File: src/rtl/alu_exec_stage_if.sv
// Handshake and data bundle for the ALU execute stage: upstream operation in, head result out.
interface alu_exec_stage_if #(
  parameter int W = 32
);
  logic         in_valid;
  logic         in_ready;
  logic [2:0]   alu_ctl;
  logic [W-1:0] a;
  logic [W-1:0] b;
  logic [4:0]   rd_in;
  logic         flush;
  logic         out_valid;
  logic         out_ready;
  logic [W-1:0] result;
  logic         zero;
  logic         ovf;
  logic         illegal;
  logic [4:0]   rd_out;

  modport master (
    output in_valid, alu_ctl, a, b, rd_in, flush, out_ready,
    input  in_ready, out_valid, result, zero, ovf, illegal, rd_out
  );

  modport slave (
    input  in_valid, alu_ctl, a, b, rd_in, flush, out_ready,
    output in_ready, out_valid, result, zero, ovf, illegal, rd_out
  );
endinterface

File: src/rtl/alu_exec_stage.sv
// ALU execute stage with a 2-entry in-order result buffer and registered head outputs.
// Optional feature: define ALU_EXEC_OVF_EN to flag signed overflow on ADD/SUB.
module alu_exec_stage #(
  parameter int W = 32
) (
  input  logic             clk,
  input  logic             rst,
  alu_exec_stage_if.slave  bus
);

  // Entry layout: {result, zero, ovf, illegal, rd}
  localparam int EW = W + 8;

  logic [EW-1:0] mem_r [2];
  logic [EW-1:0] mem_nxt_s [2];
  logic [1:0]    count_r;
  logic [1:0]    count_nxt_s;
  logic          wr_ptr_r;
  logic          wr_nxt_s;
  logic          rd_ptr_r;
  logic          rd_nxt_s;
  logic          in_ready_r;
  logic          out_valid_r;
  logic [EW-1:0] head_r;
  logic [EW-1:0] head_nxt_s;
  logic [EW-1:0] entry_s;
  logic          push_s;
  logic          pop_s;

  function automatic logic [EW-1:0] alu_entry(
    input logic [2:0]   ctl,
    input logic [W-1:0] x,
    input logic [W-1:0] y,
    input logic [4:0]   rd
  );
    logic [W-1:0] res;
    logic [W-1:0] sum;
    logic [W-1:0] diff;
    logic         ovf;
    logic         ill;
    sum  = x + y;
    diff = x - y;
    res  = {W{1'b0}};
    ovf  = 1'b0;
    ill  = 1'b0;
    case (ctl)
      3'd0: res = x & y;
      3'd1: res = x | y;
      3'd2: begin
        res = sum;
`ifdef ALU_EXEC_OVF_EN
        ovf = (x[W-1] == y[W-1]) && (sum[W-1] != x[W-1]);
`endif
      end
      3'd3: begin
        res = diff;
`ifdef ALU_EXEC_OVF_EN
        ovf = (x[W-1] != y[W-1]) && (diff[W-1] != x[W-1]);
`endif
      end
      3'd4: res = {{(W-1){1'b0}}, ($signed(x) < $signed(y))};
      default: begin
        res = {W{1'b0}};
        ill = 1'b1;
      end
    endcase
    return {res, (res == {W{1'b0}}), ovf, ill, rd};
  endfunction

  assign entry_s = alu_entry(bus.alu_ctl, bus.a, bus.b, bus.rd_in);
  assign push_s  = bus.in_valid & in_ready_r & ~bus.flush;
  assign pop_s   = out_valid_r & bus.out_ready & ~bus.flush;

  // Next-state of buffer, pointers and occupancy; the head is precomputed so outputs can be registered
  always_comb begin
    count_nxt_s  = count_r;
    wr_nxt_s     = wr_ptr_r;
    rd_nxt_s     = rd_ptr_r;
    mem_nxt_s[0] = mem_r[0];
    mem_nxt_s[1] = mem_r[1];
    if (bus.flush) begin
      count_nxt_s = 2'd0;
      wr_nxt_s    = 1'b0;
      rd_nxt_s    = 1'b0;
    end else begin
      if (push_s) begin
        mem_nxt_s[wr_ptr_r] = entry_s;
        wr_nxt_s            = ~wr_ptr_r;
      end else begin
        wr_nxt_s = wr_ptr_r;
      end
      if (pop_s) begin
        rd_nxt_s = ~rd_ptr_r;
      end else begin
        rd_nxt_s = rd_ptr_r;
      end
      case ({push_s, pop_s})
        2'b10:   count_nxt_s = count_r + 2'd1;
        2'b01:   count_nxt_s = count_r - 2'd1;
        default: count_nxt_s = count_r;
      endcase
    end
    head_nxt_s = (count_nxt_s != 2'd0) ? mem_nxt_s[rd_nxt_s] : {EW{1'b0}};
  end

  // State and registered output update; reset wins over flush, push and pop
  always_ff @(posedge clk) begin
    if (rst) begin
      mem_r[0]    <= {EW{1'b0}};
      mem_r[1]    <= {EW{1'b0}};
      count_r     <= 2'd0;
      wr_ptr_r    <= 1'b0;
      rd_ptr_r    <= 1'b0;
      in_ready_r  <= 1'b1;
      out_valid_r <= 1'b0;
      head_r      <= {EW{1'b0}};
    end else begin
      mem_r[0]    <= mem_nxt_s[0];
      mem_r[1]    <= mem_nxt_s[1];
      count_r     <= count_nxt_s;
      wr_ptr_r    <= wr_nxt_s;
      rd_ptr_r    <= rd_nxt_s;
      in_ready_r  <= (count_nxt_s < 2'd2);
      out_valid_r <= (count_nxt_s != 2'd0);
      head_r      <= head_nxt_s;
    end
  end

  assign bus.in_ready  = in_ready_r;
  assign bus.out_valid = out_valid_r;
  assign bus.result    = head_r[EW-1:8];
  assign bus.zero      = head_r[7];
  assign bus.ovf       = head_r[6];
  assign bus.illegal   = head_r[5];
  assign bus.rd_out    = head_r[4:0];

endmodule

File: src/flat_wrapper.sv
// flat-port wrapper written by rule: the top's interface ports become plain ports
module alu_exec_stage_flat 
#(
  parameter int W = 32
)
  (clk, rst, bus_in_valid, bus_alu_ctl, bus_a, bus_b, bus_rd_in, bus_flush, bus_out_ready, bus_in_ready, bus_out_valid, bus_result, bus_zero, bus_ovf, bus_illegal, bus_rd_out);
  alu_exec_stage_if #(.W(W)) bus_i ();
  input  logic clk;
  input  logic rst;
  input wire logic [$bits(bus_i.in_valid)-1:0] bus_in_valid;
  input wire logic [$bits(bus_i.alu_ctl)-1:0] bus_alu_ctl;
  input wire logic [$bits(bus_i.a)-1:0] bus_a;
  input wire logic [$bits(bus_i.b)-1:0] bus_b;
  input wire logic [$bits(bus_i.rd_in)-1:0] bus_rd_in;
  input wire logic [$bits(bus_i.flush)-1:0] bus_flush;
  input wire logic [$bits(bus_i.out_ready)-1:0] bus_out_ready;
  output wire logic [$bits(bus_i.in_ready)-1:0] bus_in_ready;
  output wire logic [$bits(bus_i.out_valid)-1:0] bus_out_valid;
  output wire logic [$bits(bus_i.result)-1:0] bus_result;
  output wire logic [$bits(bus_i.zero)-1:0] bus_zero;
  output wire logic [$bits(bus_i.ovf)-1:0] bus_ovf;
  output wire logic [$bits(bus_i.illegal)-1:0] bus_illegal;
  output wire logic [$bits(bus_i.rd_out)-1:0] bus_rd_out;
  assign bus_i.in_valid = bus_in_valid;
  assign bus_i.alu_ctl = bus_alu_ctl;
  assign bus_i.a = bus_a;
  assign bus_i.b = bus_b;
  assign bus_i.rd_in = bus_rd_in;
  assign bus_i.flush = bus_flush;
  assign bus_i.out_ready = bus_out_ready;
  assign bus_in_ready = bus_i.in_ready;
  assign bus_out_valid = bus_i.out_valid;
  assign bus_result = bus_i.result;
  assign bus_zero = bus_i.zero;
  assign bus_ovf = bus_i.ovf;
  assign bus_illegal = bus_i.illegal;
  assign bus_rd_out = bus_i.rd_out;
  alu_exec_stage #(.W(W)) u_core (.clk(clk), .rst(rst), .bus(bus_i));
endmodule
File: config.mk
export PLATFORM = asap7
export DESIGN_NAME = alu_exec_stage_flat
export DESIGN_NICKNAME = d
export VERILOG_FILES = /design/src/rtl/alu_exec_stage_if.sv /design/src/rtl/alu_exec_stage.sv /design/src/flat_wrapper.sv
export SDC_FILE = /design/constraint.sdc
export NUM_CORES = 1
export LEC_CHECK = 0
export ABC_AREA = 1
export BUFFER_PORTS_ARGS = -buffer_cell BUFx2_ASAP7_75t_R
export CAP_MARGIN = 20
export CORE_ASPECT_RATIO = 0.5
export CORE_MARGIN = 1
export CORE_UTILIZATION = 25
export CORNER = BC
export CTS_CLUSTER_DIAMETER = 25
export DETAILED_ROUTE_END_ITERATION = 7
export PLACE_DENSITY_LB_ADDON = 0.1
export SLEW_MARGIN = 20
export SYNTH_ARGS = -nofsm -noshare
export SYNTH_HDL_FRONTEND = slang
export SYNTH_SLANG_ARGS = --single-unit
File: constraint.sdc
# times in ps, capacitances in fF
create_clock -name clk -period 409 [get_ports clk]
set_clock_uncertainty 20 [all_clocks]
set_input_delay 61.35 -clock clk [delete_from_list [all_inputs] [get_ports clk]]
set_output_delay 61.35 -clock clk [all_outputs]
set_load 2 [all_outputs]
After elaboration in Yosys (flattened, before gate mapping)
Memory sizes are Yosys's and may differ from the RTL's.
Cells that the tools add are included.
{"block": "word_totals", "output_inout_bits": 42, "input_bits": 77, "wordCells": 62, "ram_bits": 80, "register_bits": 46, "memories": 1}
{"name": "u_core.mem_r", "depth": 2, "width": 40, "read_ports": 2, "rd_ports_with_merged_regs": 0, "write_ports": 2, "line_no": "alu_exec_stage.sv:14", "source": "logic [EW-1:0] mem_r [2];"}
{"block": "op_classes", "eq_ne": 6, "addsub": 4, "n_bitwise": 14, "mux": 19, "n_lt_le_gt_ge": 5, "reduce_logical": 7}
{"cell": "40-bit two-way mux", "n": 6}
{"cell": "80-bit two-way mux", "n": 2}
{"cell": "32-bit one-hot mux with 5 select lines", "n": 1}
{"cell": "80-bit bitwise mux", "n": 1}
{"cell": "40-bit demux with 1-bit select", "n": 1}
{"cell": "32-bit adder", "n": 1}
{"cell": "32-bit AND", "n": 1}
{"cell": "32-bit logical NOT", "n": 1}
{"cell": "32-bit < comparator", "n": 1}
{"cell": "32-bit OR", "n": 1}
{"cell": "32-bit subtractor", "n": 1}
{"cell": "3-bit by 2-bit equality test with 1-bit output, second input constant", "n": 2}
{"cell": "1-bit two-way mux", "n": 6}
{"cell": "5-bit OR reduction", "n": 1}
{"cell": "1-bit AND", "n": 4}
{"cell": "2-bit >= comparator, second input constant", "n": 2}
{"cell": "1-bit NOT", "n": 4}
{"cell": "1-bit NOT with 2-bit output", "n": 2}
{"cell": "2-bit one-hot mux with 2 select lines", "n": 1}
{"cell": "2-bit OR reduction", "n": 2}
{"cell": "3-bit by 1-bit equality test with 1-bit output, second input constant", "n": 1}
{"cell": "3-bit equality test, second input constant", "n": 1}
{"cell": "3-bit logical NOT", "n": 1}
{"cell": "2-bit by 1-bit adder with 2-bit output, second input constant", "n": 1}
{"cell": "9 further kinds", "n": 10}

Depth between registers and ports, before layout
Gate-level depths: netlist of the first run.
{"block": "depth", "ltp_word": 11, "mapped_depth": 21}

Least setup slack after synthesis of the first run
Ideal clock, no wire load.
{"block": "synth_timing", "path_type": "input to register", "startpoint": "input bus_b[0]", "endpoint": "register u_core.head_r[7]", "path_buffers": 0, "arrival_time_ps": 311.3, "stages": 18, "slack_ps": 66.7, "t_required_ps": 378.0, "cell_sequence": "AND2x2 -> FAx1 -> INVx1 -> NAND2x1 -> AOI21x1 -> AOI21x1 -> OAI21x1 -> AND2x2 -> OAI21x1 -> NOR2x1 -> NAND2x1 -> NOR2x1 -> NAND3x1 -> NOR2x1 -> NAND2x1 -> OAI21x1 -> NAND3x1 -> AOI21x1"}
{"block": "synth_between", "elab_chain_cells": 9, "word_cells_on_any_way": 13, "classes_between": "2 x add/sub; 1 x order compare; 7 x mux; 2 x bitwise; 1 x reduce/logical"}
{"item": "start, declared", "line_no": "flat_wrapper.sv:13", "source": "input wire logic [$bits(bus_i.b)-1:0] bus_b;"}
{"item": "32-bit subtractor, or another cell as far along", "line_no": "alu_exec_stage.sv:42", "source": "diff = x - y;"}
{"item": "32-bit one-hot mux with 5 select lines *", "line_no": "alu_exec_stage.sv:46", "source": "case (ctl)"}
{"item": "32-bit logical NOT *", "line_no": "alu_exec_stage.sv:67", "source": "return {res, (res == {W{1'b0}}), ovf, ill, rd};"}
{"item": "80-bit bitwise mux *", "line_no": "alu_exec_stage.sv:87", "source": "mem_nxt_s[wr_ptr_r] = entry_s;"}
{"item": "80-bit two-way mux *", "line_no": "alu_exec_stage.sv:86", "source": "if (push_s) begin"}
{"item": "80-bit two-way mux *", "line_no": "alu_exec_stage.sv:81", "source": "if (bus.flush) begin"}
{"item": "40-bit two-way mux (not written as such) * (3 in series)", "line_no": "alu_exec_stage.sv:103", "source": "head_nxt_s = (count_nxt_s != 2'd0) ? mem_nxt_s[rd_nxt_s] : {EW{1'b0}};"}
{"item": "end signal, assigned", "line_no": "alu_exec_stage.sv:116", "source": "head_r <= {EW{1'b0}};"}
{"item": "end signal, assigned", "line_no": "alu_exec_stage.sv:125", "source": "head_r <= head_nxt_s;"}
{"item": "end, declared", "line_no": "alu_exec_stage.sv:24", "source": "logic [EW-1:0] head_r;"}
Every way passes the cells marked *; elsewhere a longest branch is shown, timed or not. The select of a mux whose other input is x is not followed.
A chain may end at the register's enable or synchronous reset.

Worst setup path in the final report of the first run
{"block": "layout_timing", "startpoint": "input bus_a[0]", "endpoint": "register u_core.head_r[7]"}
{"block": "layout_between", "elab_chain_cells": 9, "word_cells_on_any_way": 13, "classes_between": "2 x add/sub; 1 x order compare; 7 x mux; 2 x bitwise; 1 x reduce/logical"}
{"item": "start, declared", "line_no": "flat_wrapper.sv:12", "source": "input wire logic [$bits(bus_i.a)-1:0] bus_a;"}
{"item": "32-bit subtractor, or another cell as far along", "line_no": "alu_exec_stage.sv:42"}
{"item": "32-bit one-hot mux with 5 select lines *", "line_no": "alu_exec_stage.sv:46"}
{"item": "32-bit logical NOT *", "line_no": "alu_exec_stage.sv:67"}
{"item": "80-bit bitwise mux *", "line_no": "alu_exec_stage.sv:87"}
{"item": "80-bit two-way mux *", "line_no": "alu_exec_stage.sv:86"}
{"item": "80-bit two-way mux *", "line_no": "alu_exec_stage.sv:81"}
{"item": "40-bit two-way mux (not written as such) * (3 in series)", "line_no": "alu_exec_stage.sv:103"}
Marks and branches as above.

==> results.sh, run 1 <==
export IMPL_reg2reg_depth=12
export IMPL_io_buffers=118
export IMPL_cts_sinks=126
export IMPL_grtUsageTotal=0.07304
export IMPL_rsz0062_at_grt="no"
export IMPL_relSlewSlack=0.6345
export IMPL_cts_tree="done"
export IMPL_die_x_um=39.76
export IMPL_ys_seq_area_frac=0.2062
export IMPL_post_cts_setup_buffer_count=0
export IMPL_outcome="complete, no violations"
export IMPL_ant_nets=0
export IMPL_drive_gt1_frac=0.2955
export IMPL_p_leak_nw=128.1
export IMPL_rows=69
export IMPL_place_hpwl_um=4173
export IMPL_yosys_area_share_xor_xnor=0.05491
export IMPL_drt_iter0_drc=164
export IMPL_crit_arrival_ps=357
export IMPL_use_m4=0.01195
export IMPL_place_gp_congestion=0.5727
export IMPL_setup_viol=0
export IMPL_power_density_nw_per_um2=9116
export IMPL_synth_compound_area_frac=0.3075
export IMPL_grt_max_degree=56
export IMPL_tightest_slew_ps=117.0
export IMPL_vias=13290
export IMPL_fin_crit_sh=0.7885
export IMPL_hold_path_depth=3
export IMPL_critical_path_max_stage_delay_ps=24
export IMPL_fill_cells=3536
export IMPL_cts_buffer_depth=2
export IMPL_first_pass_iters=3
export IMPL_syn_nets=1746
export IMPL_fp_dieH_um=20.88
export IMPL_crit_path_end_kind="register"
export IMPL_cpMaxStageDelayCell="FAx1"
export IMPL_synth_area_um2=178.2
export IMPL_coreArea_um2=702.2
export IMPL_synthAdderAreaFrac=0.006710
export IMPL_busiest_layer="M2"
export IMPL_start_util=0.2537
export IMPL_ys_seq_elements=126
export IMPL_grt_ovfl_total=0
export IMPL_dp_slack_ps=20.29
export IMPL_rrSetupSlack_ps=103
export IMPL_yosys_warnings=1
export IMPL_grt_use_m2=0.1971
export IMPL_fin_tns_setup_ps=0
export IMPL_crit_buf_inv=5
export IMPL_path_clk_slew_ps=10
export IMPL_startpoint="bus_a[0]"
export IMPL_fin_total_pwr_w=0.001783
export IMPL_avgSynthCellArea_um2=0.1069
export IMPL_multi_input_area_um2=124.0
export IMPL_mostFrequentLayoutCell="NOR2x1"
export IMPL_synth_comb_area_leader="simple AND/OR/NAND/NOR gates"
export IMPL_m3_usage=0.1344
export IMPL_diodes=0
export IMPL_regArea_um2=36.74
export IMPL_max_clock_freq_ghz=3.101
export IMPL_synth_cell_types=34
export IMPL_post_cts_resized=0
export IMPL_cts_hold_buffers=0
export IMPL_syn_inst=1667
export IMPL_avgViaCountPerCell=6.838
export IMPL_yosysTopAreaCellShare=0.2062
export IMPL_crit_type="primary input to register"
export IMPL_critPathMaxFanout=3
export IMPL_die_area_um2=830.0
export IMPL_insertion_delay_ps=60
export IMPL_max_cap_violations=0
export IMPL_cpMostUsedCell="NAND2x1"
export IMPL_final_setup_worst_slack_ps=86.49
export IMPL_wl_um=5018
export IMPL_hold_ws_ps=10.38
export IMPL_start_kind="primary input"
export IMPL_grt_pass1_wl_um=7324
export IMPL_cp_top_family="simple AND/OR/NAND/NOR gates"
export IMPL_finalHoldViolCount=0
export IMPL_hold_path_endpoint="u_core.rd_ptr_r"
export IMPL_path_cells="BUFx2 -> INVx1 -> NAND2x1 -> INVx1 -> FAx1 -> INVx1 -> NOR2x1 -> AOI21x1 -> OAI21x1 -> NAND3x1 -> NAND2x1 -> INVx1 -> NAND2x1 -> AOI21x1 -> NAND2x1 -> NOR2x1 -> NAND2x1 -> NOR2x1 -> NAND2x1 -> OAI21x1 -> NAND3x1 -> AOI21x1"
export IMPL_worstReg2RegStart="u_core.bus.in_ready"
export IMPL_grt_pass1_vias=12230
export IMPL_reg2reg_to="u_core.head_r[34]"
export IMPL_hp_start="bus_out_ready"
export IMPL_wl_per_cell_um=2.583
export IMPL_cts_made_buffers=17
export IMPL_layout_nets=1836
export IMPL_ys_top_cells_by_area="DFFHQNx1, NOR2x1, OAI21x1, AOI21x1, NAND2x1"
export IMPL_final_cell_mix="NOR2x1, INVx1, NAND2x1, OAI21x1, AND2x2"
export IMPL_slew_viol_final=0
export IMPL_period_minus_slack_ps=322.5
export IMPL_hold_path_class="primary input to register"
export IMPL_cts_htree_levels=4
export IMPL_ios=119
export IMPL_critPathRequiredTime_ps=443
export IMPL_synth_area_leader_cell="DFFHQNx1"
export IMPL_synth_simple_gate_area_frac=0.3271
export IMPL_cts_root_buf="BUFx8"
export IMPL_syn2layout_area_growth_pct=9.778
export IMPL_vdd_ir_drop_max_mv=3.936
export IMPL_drcViolationCount=0
how the worst max path moves through the flow:
| stage | end | cells past startpoint |
|---|---|---|
| global route | u_core.head_r[7] | 22 |
| finish | u_core.head_r[7] | 22 |
| floorplan | u_core.head_r[7] | 18 |
| detailed placement | u_core.head_r[7] | 20 |
| CTS | u_core.head_r[7] | 22 |
| global placement | u_core.head_r[7] | 20 |
worst min-delay path: stages:
cell and delay, ps:
BUFx2 11, AO21x1 15, AND3x1 12
cells by family after synthesis:
group	after synthesis
AND/OR/NAND/NOR	638
adder cells (fa/ha/maj)	8
flip-flops	126
XOR/XNOR	61
buffers and inverters	330
AO/OA/AOI/OAI	504
metrics by stage:
stage	area, um^2	cells	util
global placement	188.1	1911	0.2679
floorplan	178.2	1667	-
global route	195.6	1943	0.2786
CTS	195.6	1943	0.2786
detailed placement	188.1	1911	0.2679
finish	195.6	1943	0.2786
report_power, final:
part / leakage (nW) / total (W) / switching (W) / internal [W]
registers: 20.7 / 0.000489 / 0.00000444 / 0.000485
clock network: 7.08 / 0.000709 / 0.000246 / 0.000463
logic: 100 / 0.000584 / 0.000375 / 0.000209
total: 128 / 0.00178 / 0.000626 / 0.00116
cells in the mapped netlist, drive strengths merged:
cell type / count
FA: 2
OR4: 2
XNOR2: 27
BUF: 72
AND3: 27
AO21: 101
OA211: 16
NAND2: 171
OAI21: 152
OAI22: 6
INV: 258
NOR3: 5
NOR2: 268
AOI22: 2
XOR2: 34
MAJ: 6
DFFHQN: 126
NAND3: 18
AOI21: 125
OA21: 97
AO22: 1
OR2: 16
AND2: 131
OA22: 4
final cells by class:
class / count / area share
inverter: 258 / 0.05814
timing repair buffer: 143 / 0.05575
multi-input combinational: 1211 / 0.6342
tap: 173 / 0.02579
sequential: 126 / 0.1878
clock buffer: 22 / 0.03272
clock inverter: 10 / 0.005590
state kept, by name, indices dropped and copies added (netlist names):
signal	count
u_core.bus.in_ready	1
u_core.bus.out_valid	1
u_core.count_r	2
u_core.head_r	40
u_core.mem_r	80
u_core.rd_ptr_r	1
u_core.wr_ptr_r	1
per-layer routing:
layer | up-vias | wire [um]
M5 | 0 | 90
M3 | 378 | 2183
M4 | 92 | 180
M7 | - | 0
M1 | 5451 | -
M2 | 7366 | 2564
M6 | 0 | 0
Power figures use the tool's default switching activity.
==> inputs of run 2 (changes only) <==
--- a/config.mk
+++ b/config.mk
@@ -5,7 +5,7 @@
 export SDC_FILE = /design/constraint.sdc
 export NUM_CORES = 1
 export LEC_CHECK = 0
-export ABC_AREA = 1
+export ABC_AREA = 0
 export BUFFER_PORTS_ARGS = -buffer_cell BUFx2_ASAP7_75t_R
 export CAP_MARGIN = 20
 export CORE_ASPECT_RATIO = 0.5
==> constraint.sdc (replaced) <==
# times in ps, capacitances in fF
create_clock -name clk -period 275 [get_ports clk]
set_clock_uncertainty 20 [all_clocks]
set_input_delay 41.25 -clock clk [delete_from_list [all_inputs] [get_ports clk]]
set_output_delay 41.25 -clock clk [all_outputs]
set_load 2 [all_outputs]
==> results.sh, run 2 <==
export IMPL_fill_cells=3181
export IMPL_power_density_nw_per_um2=14090
export IMPL_regArea_um2=36.74
export IMPL_grtUsageTotal=0.08148
export IMPL_avgViaCountPerCell=7.559
export IMPL_path_cells="BUFx12f -> BUFx6f -> AND3x1 -> OA222x2 -> AO221x1 -> AO21x2 -> AO21x1 -> XNOR2x2 -> AOI22x1 -> OA211x2 -> AND5x1 -> AND5x2 -> AO22x2 -> OA211x2"
export IMPL_ys_seq_elements=126
export IMPL_cts_htree_levels=4
export IMPL_finalHoldViolCount=0
export IMPL_slew_viol_final=0
export IMPL_place_gp_congestion=0.5912
export IMPL_max_clock_freq_ghz=3.146
export IMPL_critPathRequiredTime_ps=302
export IMPL_hp_start="rst"
export IMPL_pwr_share_seq=0.243
export IMPL_hold_path_depth=3
export IMPL_start_kind="primary input"
export IMPL_crit_arrival_ps=345
export IMPL_power_switching_w=0.0008708
export IMPL_ys_top_cells_by_count="AND2x2, DFFHQNx1, INVx1"
export IMPL_ys_seq_area_frac=0.2215
export IMPL_critPathMaxFanout=4
export IMPL_syn2layout_area_growth_pct=31.84
export IMPL_cts_root_buf="BUFx8"
export IMPL_cpMaxStageDelayCell="OA222x2"
export IMPL_grt_pass1_vias=13560
export IMPL_synth_async_reset_ratio=0
export IMPL_tightest_slew_ps=83.57
export IMPL_place_hpwl_um=4488
export IMPL_max_cap_violations=0
export IMPL_worstReg2RegStart="u_core.bus.out_valid"
export IMPL_top_register="u_core.mem_r"
export IMPL_finalNonFillerCells=1969
export IMPL_power_frac_clock=0.392
export IMPL_hold_path_endpoint="u_core.mem_r[0][68]"
export IMPL_internal_power_w=0.002211
export IMPL_fin_total_pwr_w=0.003082
export IMPL_reg2reg_to="u_core.head_r[27]"
export IMPL_final_cell_mix="BUFx3, DFFHQNx1, AND2x2, BUFx2, INVx1"
export IMPL_cts_buffer_depth=2
export IMPL_vias=14880
export IMPL_yosys_warnings=1
export IMPL_drive_gt1_frac=0.5980
export IMPL_rrSetupSlack_ps=17
export IMPL_grt_max_degree=50
export IMPL_start_util=0.2519
export IMPL_fp_dieH_um=20.21
export IMPL_largest_reg_flops=80
export IMPL_vdd_ir_drop_max_mv=5.761
export IMPL_crit_path_end_kind="register"
export IMPL_rows=67
export IMPL_placedCellCount=1900
export IMPL_die_area_um2=776.8
export IMPL_grt_ovfl_total=0
export IMPL_violations="setup timing"
export IMPL_cts_tree="done"
export IMPL_critical_path_max_stage_delay_ps=33
export IMPL_diodes=0
export IMPL_p_leak_nw=156.2
export IMPL_placed_area_um2=204.9
export IMPL_ios=119
export IMPL_cts_made_buffers=17
export IMPL_grt_pass1_wl_um=7827
export IMPL_hold_ws_ps=7.435
export IMPL_drt_iter0_drc=327
export IMPL_period_minus_slack_ps=317.8
export IMPL_syn_inst=1358
export IMPL_ys_top_cells_by_area="DFFHQNx1, OA211x2, AND2x2, XNOR2x2, NAND2x1"
export IMPL_multi_input_area_um2=117.0
export IMPL_synth_area_leader_cell="DFFHQNx1"
export IMPL_layout_nets=1867
export IMPL_die_x_um=38.43
export IMPL_design_area_um2=218.7
export IMPL_drcViolationCount=0
export IMPL_relSlewSlack=0.7388
export IMPL_avgSynthCellArea_um2=0.1221
export IMPL_reg2reg_depth=8
export IMPL_wl_um=5386
export IMPL_setup_viol=30
export IMPL_io_buffers=118
export IMPL_mostFrequentLayoutCell="BUFx3"
export IMPL_first_pass_iters=4
export IMPL_hold_path_class="primary input to register"
export IMPL_yosysTopAreaCellShare=0.2215
export IMPL_swShare=0.2825
export IMPL_insertion_delay_ps=61
export IMPL_wl_per_cell_um=2.735
export IMPL_rsz0062_at_grt="yes"
export IMPL_cts_sinks=126
export IMPL_cpMostUsedCell="OA211x2"
export IMPL_crit_type="primary input to register"
export IMPL_reg_top3="u_core.mem_r: 80 flops, u_core.head_r: 40 flops, u_core.count_r: 2 flops"
export IMPL_synth_area_um2=165.9
export IMPL_ant_nets=0
export IMPL_syn_nets=1437
export IMPL_synth_cell_types=45
export IMPL_path_clk_slew_ps=9
export IMPL_fin_crit_sh=1.156
export IMPL_final_setup_worst_slack_ps=-42.82
export IMPL_coreArea_um2=658.4
export IMPL_fin_util=0.3322
export IMPL_outcome="complete, but fails checks"
export IMPL_synth_ff_type="DFFHQNx1"
export IMPL_combPwrFrac=0.365
## run 2: routing by layer
metal	GRT usage	vias to the layer above	wire length, um
M3	0.1550	667	2436
M6	0	0	0
M5	0.01392	0	112
M7	0	-	0
M1	-	5724	-
M4	0.01128	123	283
M2	0.2144	8370	2554
## run 2: cells by family (layout without fill, tap and decap cells)
group                      count (synthesis)  count (layout)  share of synthesized area
AOI/OAI and AO/OA                        415             415                     0.3107
xor gates and xnor gates                  97              97                    0.09387
and+or+nand+nor                          431             431                     0.2396
buffers and inverters                    220             663                    0.07884
adders and majority gates                 69              69                    0.05546
DFF                                      126             126                     0.2215
## run 2: final cells by class
type | count | share of cell area
flip-flops and latches | 126 | 0.1680
clock buffers | 29 | 0.03793
clock inverters | 3 | 0.001000
multi-input cells | 1012 | 0.5351
well taps | 168 | 0.02240
repair buffers | 506 | 0.2095
inverters | 125 | 0.02607
## run 2: power by group through the flow
stage                     Clock (W)  Sequential (W)  Combinational (W)
after global routing        0.00125        0.000749            0.00117
final                       0.00121        0.000749            0.00112
after global placement            0        0.000767            0.00108
after floorplan                   0        0.000766           0.000741
after CTS                   0.00122        0.000750            0.00111
after detailed placement          0        0.000768            0.00108
## run 2: worst max-delay path by stage
stage / from / to / cells past startpoint
2_1_floorplan: bus_a[0] / u_core.head_r[7] / 14
3_3_place_gp: bus_a[0] / u_core.head_r[7] / 15
3_5_place_dp: bus_a[0] / u_core.head_r[7] / 15
4_1_cts: bus_a[0] / u_core.head_r[7] / 15
5_1_grt: bus_b[0] / u_core.head_r[7] / 14
6_report: bus_b[0] / u_core.head_r[7] / 14
## run 2: through the flow
step	setup slack, ps	setup TNS [ps]
after global routing	-47.46	-578.4
after detailed placement	-129.8	-5060
after floorplan	-86.96	-1289
after global placement	-126.1	-4880
final	-42.82	-505.9
after CTS	-44.16	-446.1
## run 2: repair_timing
item                       in CTS  in global routing
hold buffers                   13                  0
hold endpoints to repair       27                  0
gates resized for setup        28                 39
setup endpoints to repair      33                 34
setup buffers                  19                 11
pin swaps                      43                 45
## run 2: critical path, delay by kind of cell
family | cells | cell delay, ps
AO/OA/AOI/OAI | 8 | 171
buffers and inverters | 2 | 22
XOR/XNOR | 1 | 25
AND/OR/NAND/NOR | 3 | 80
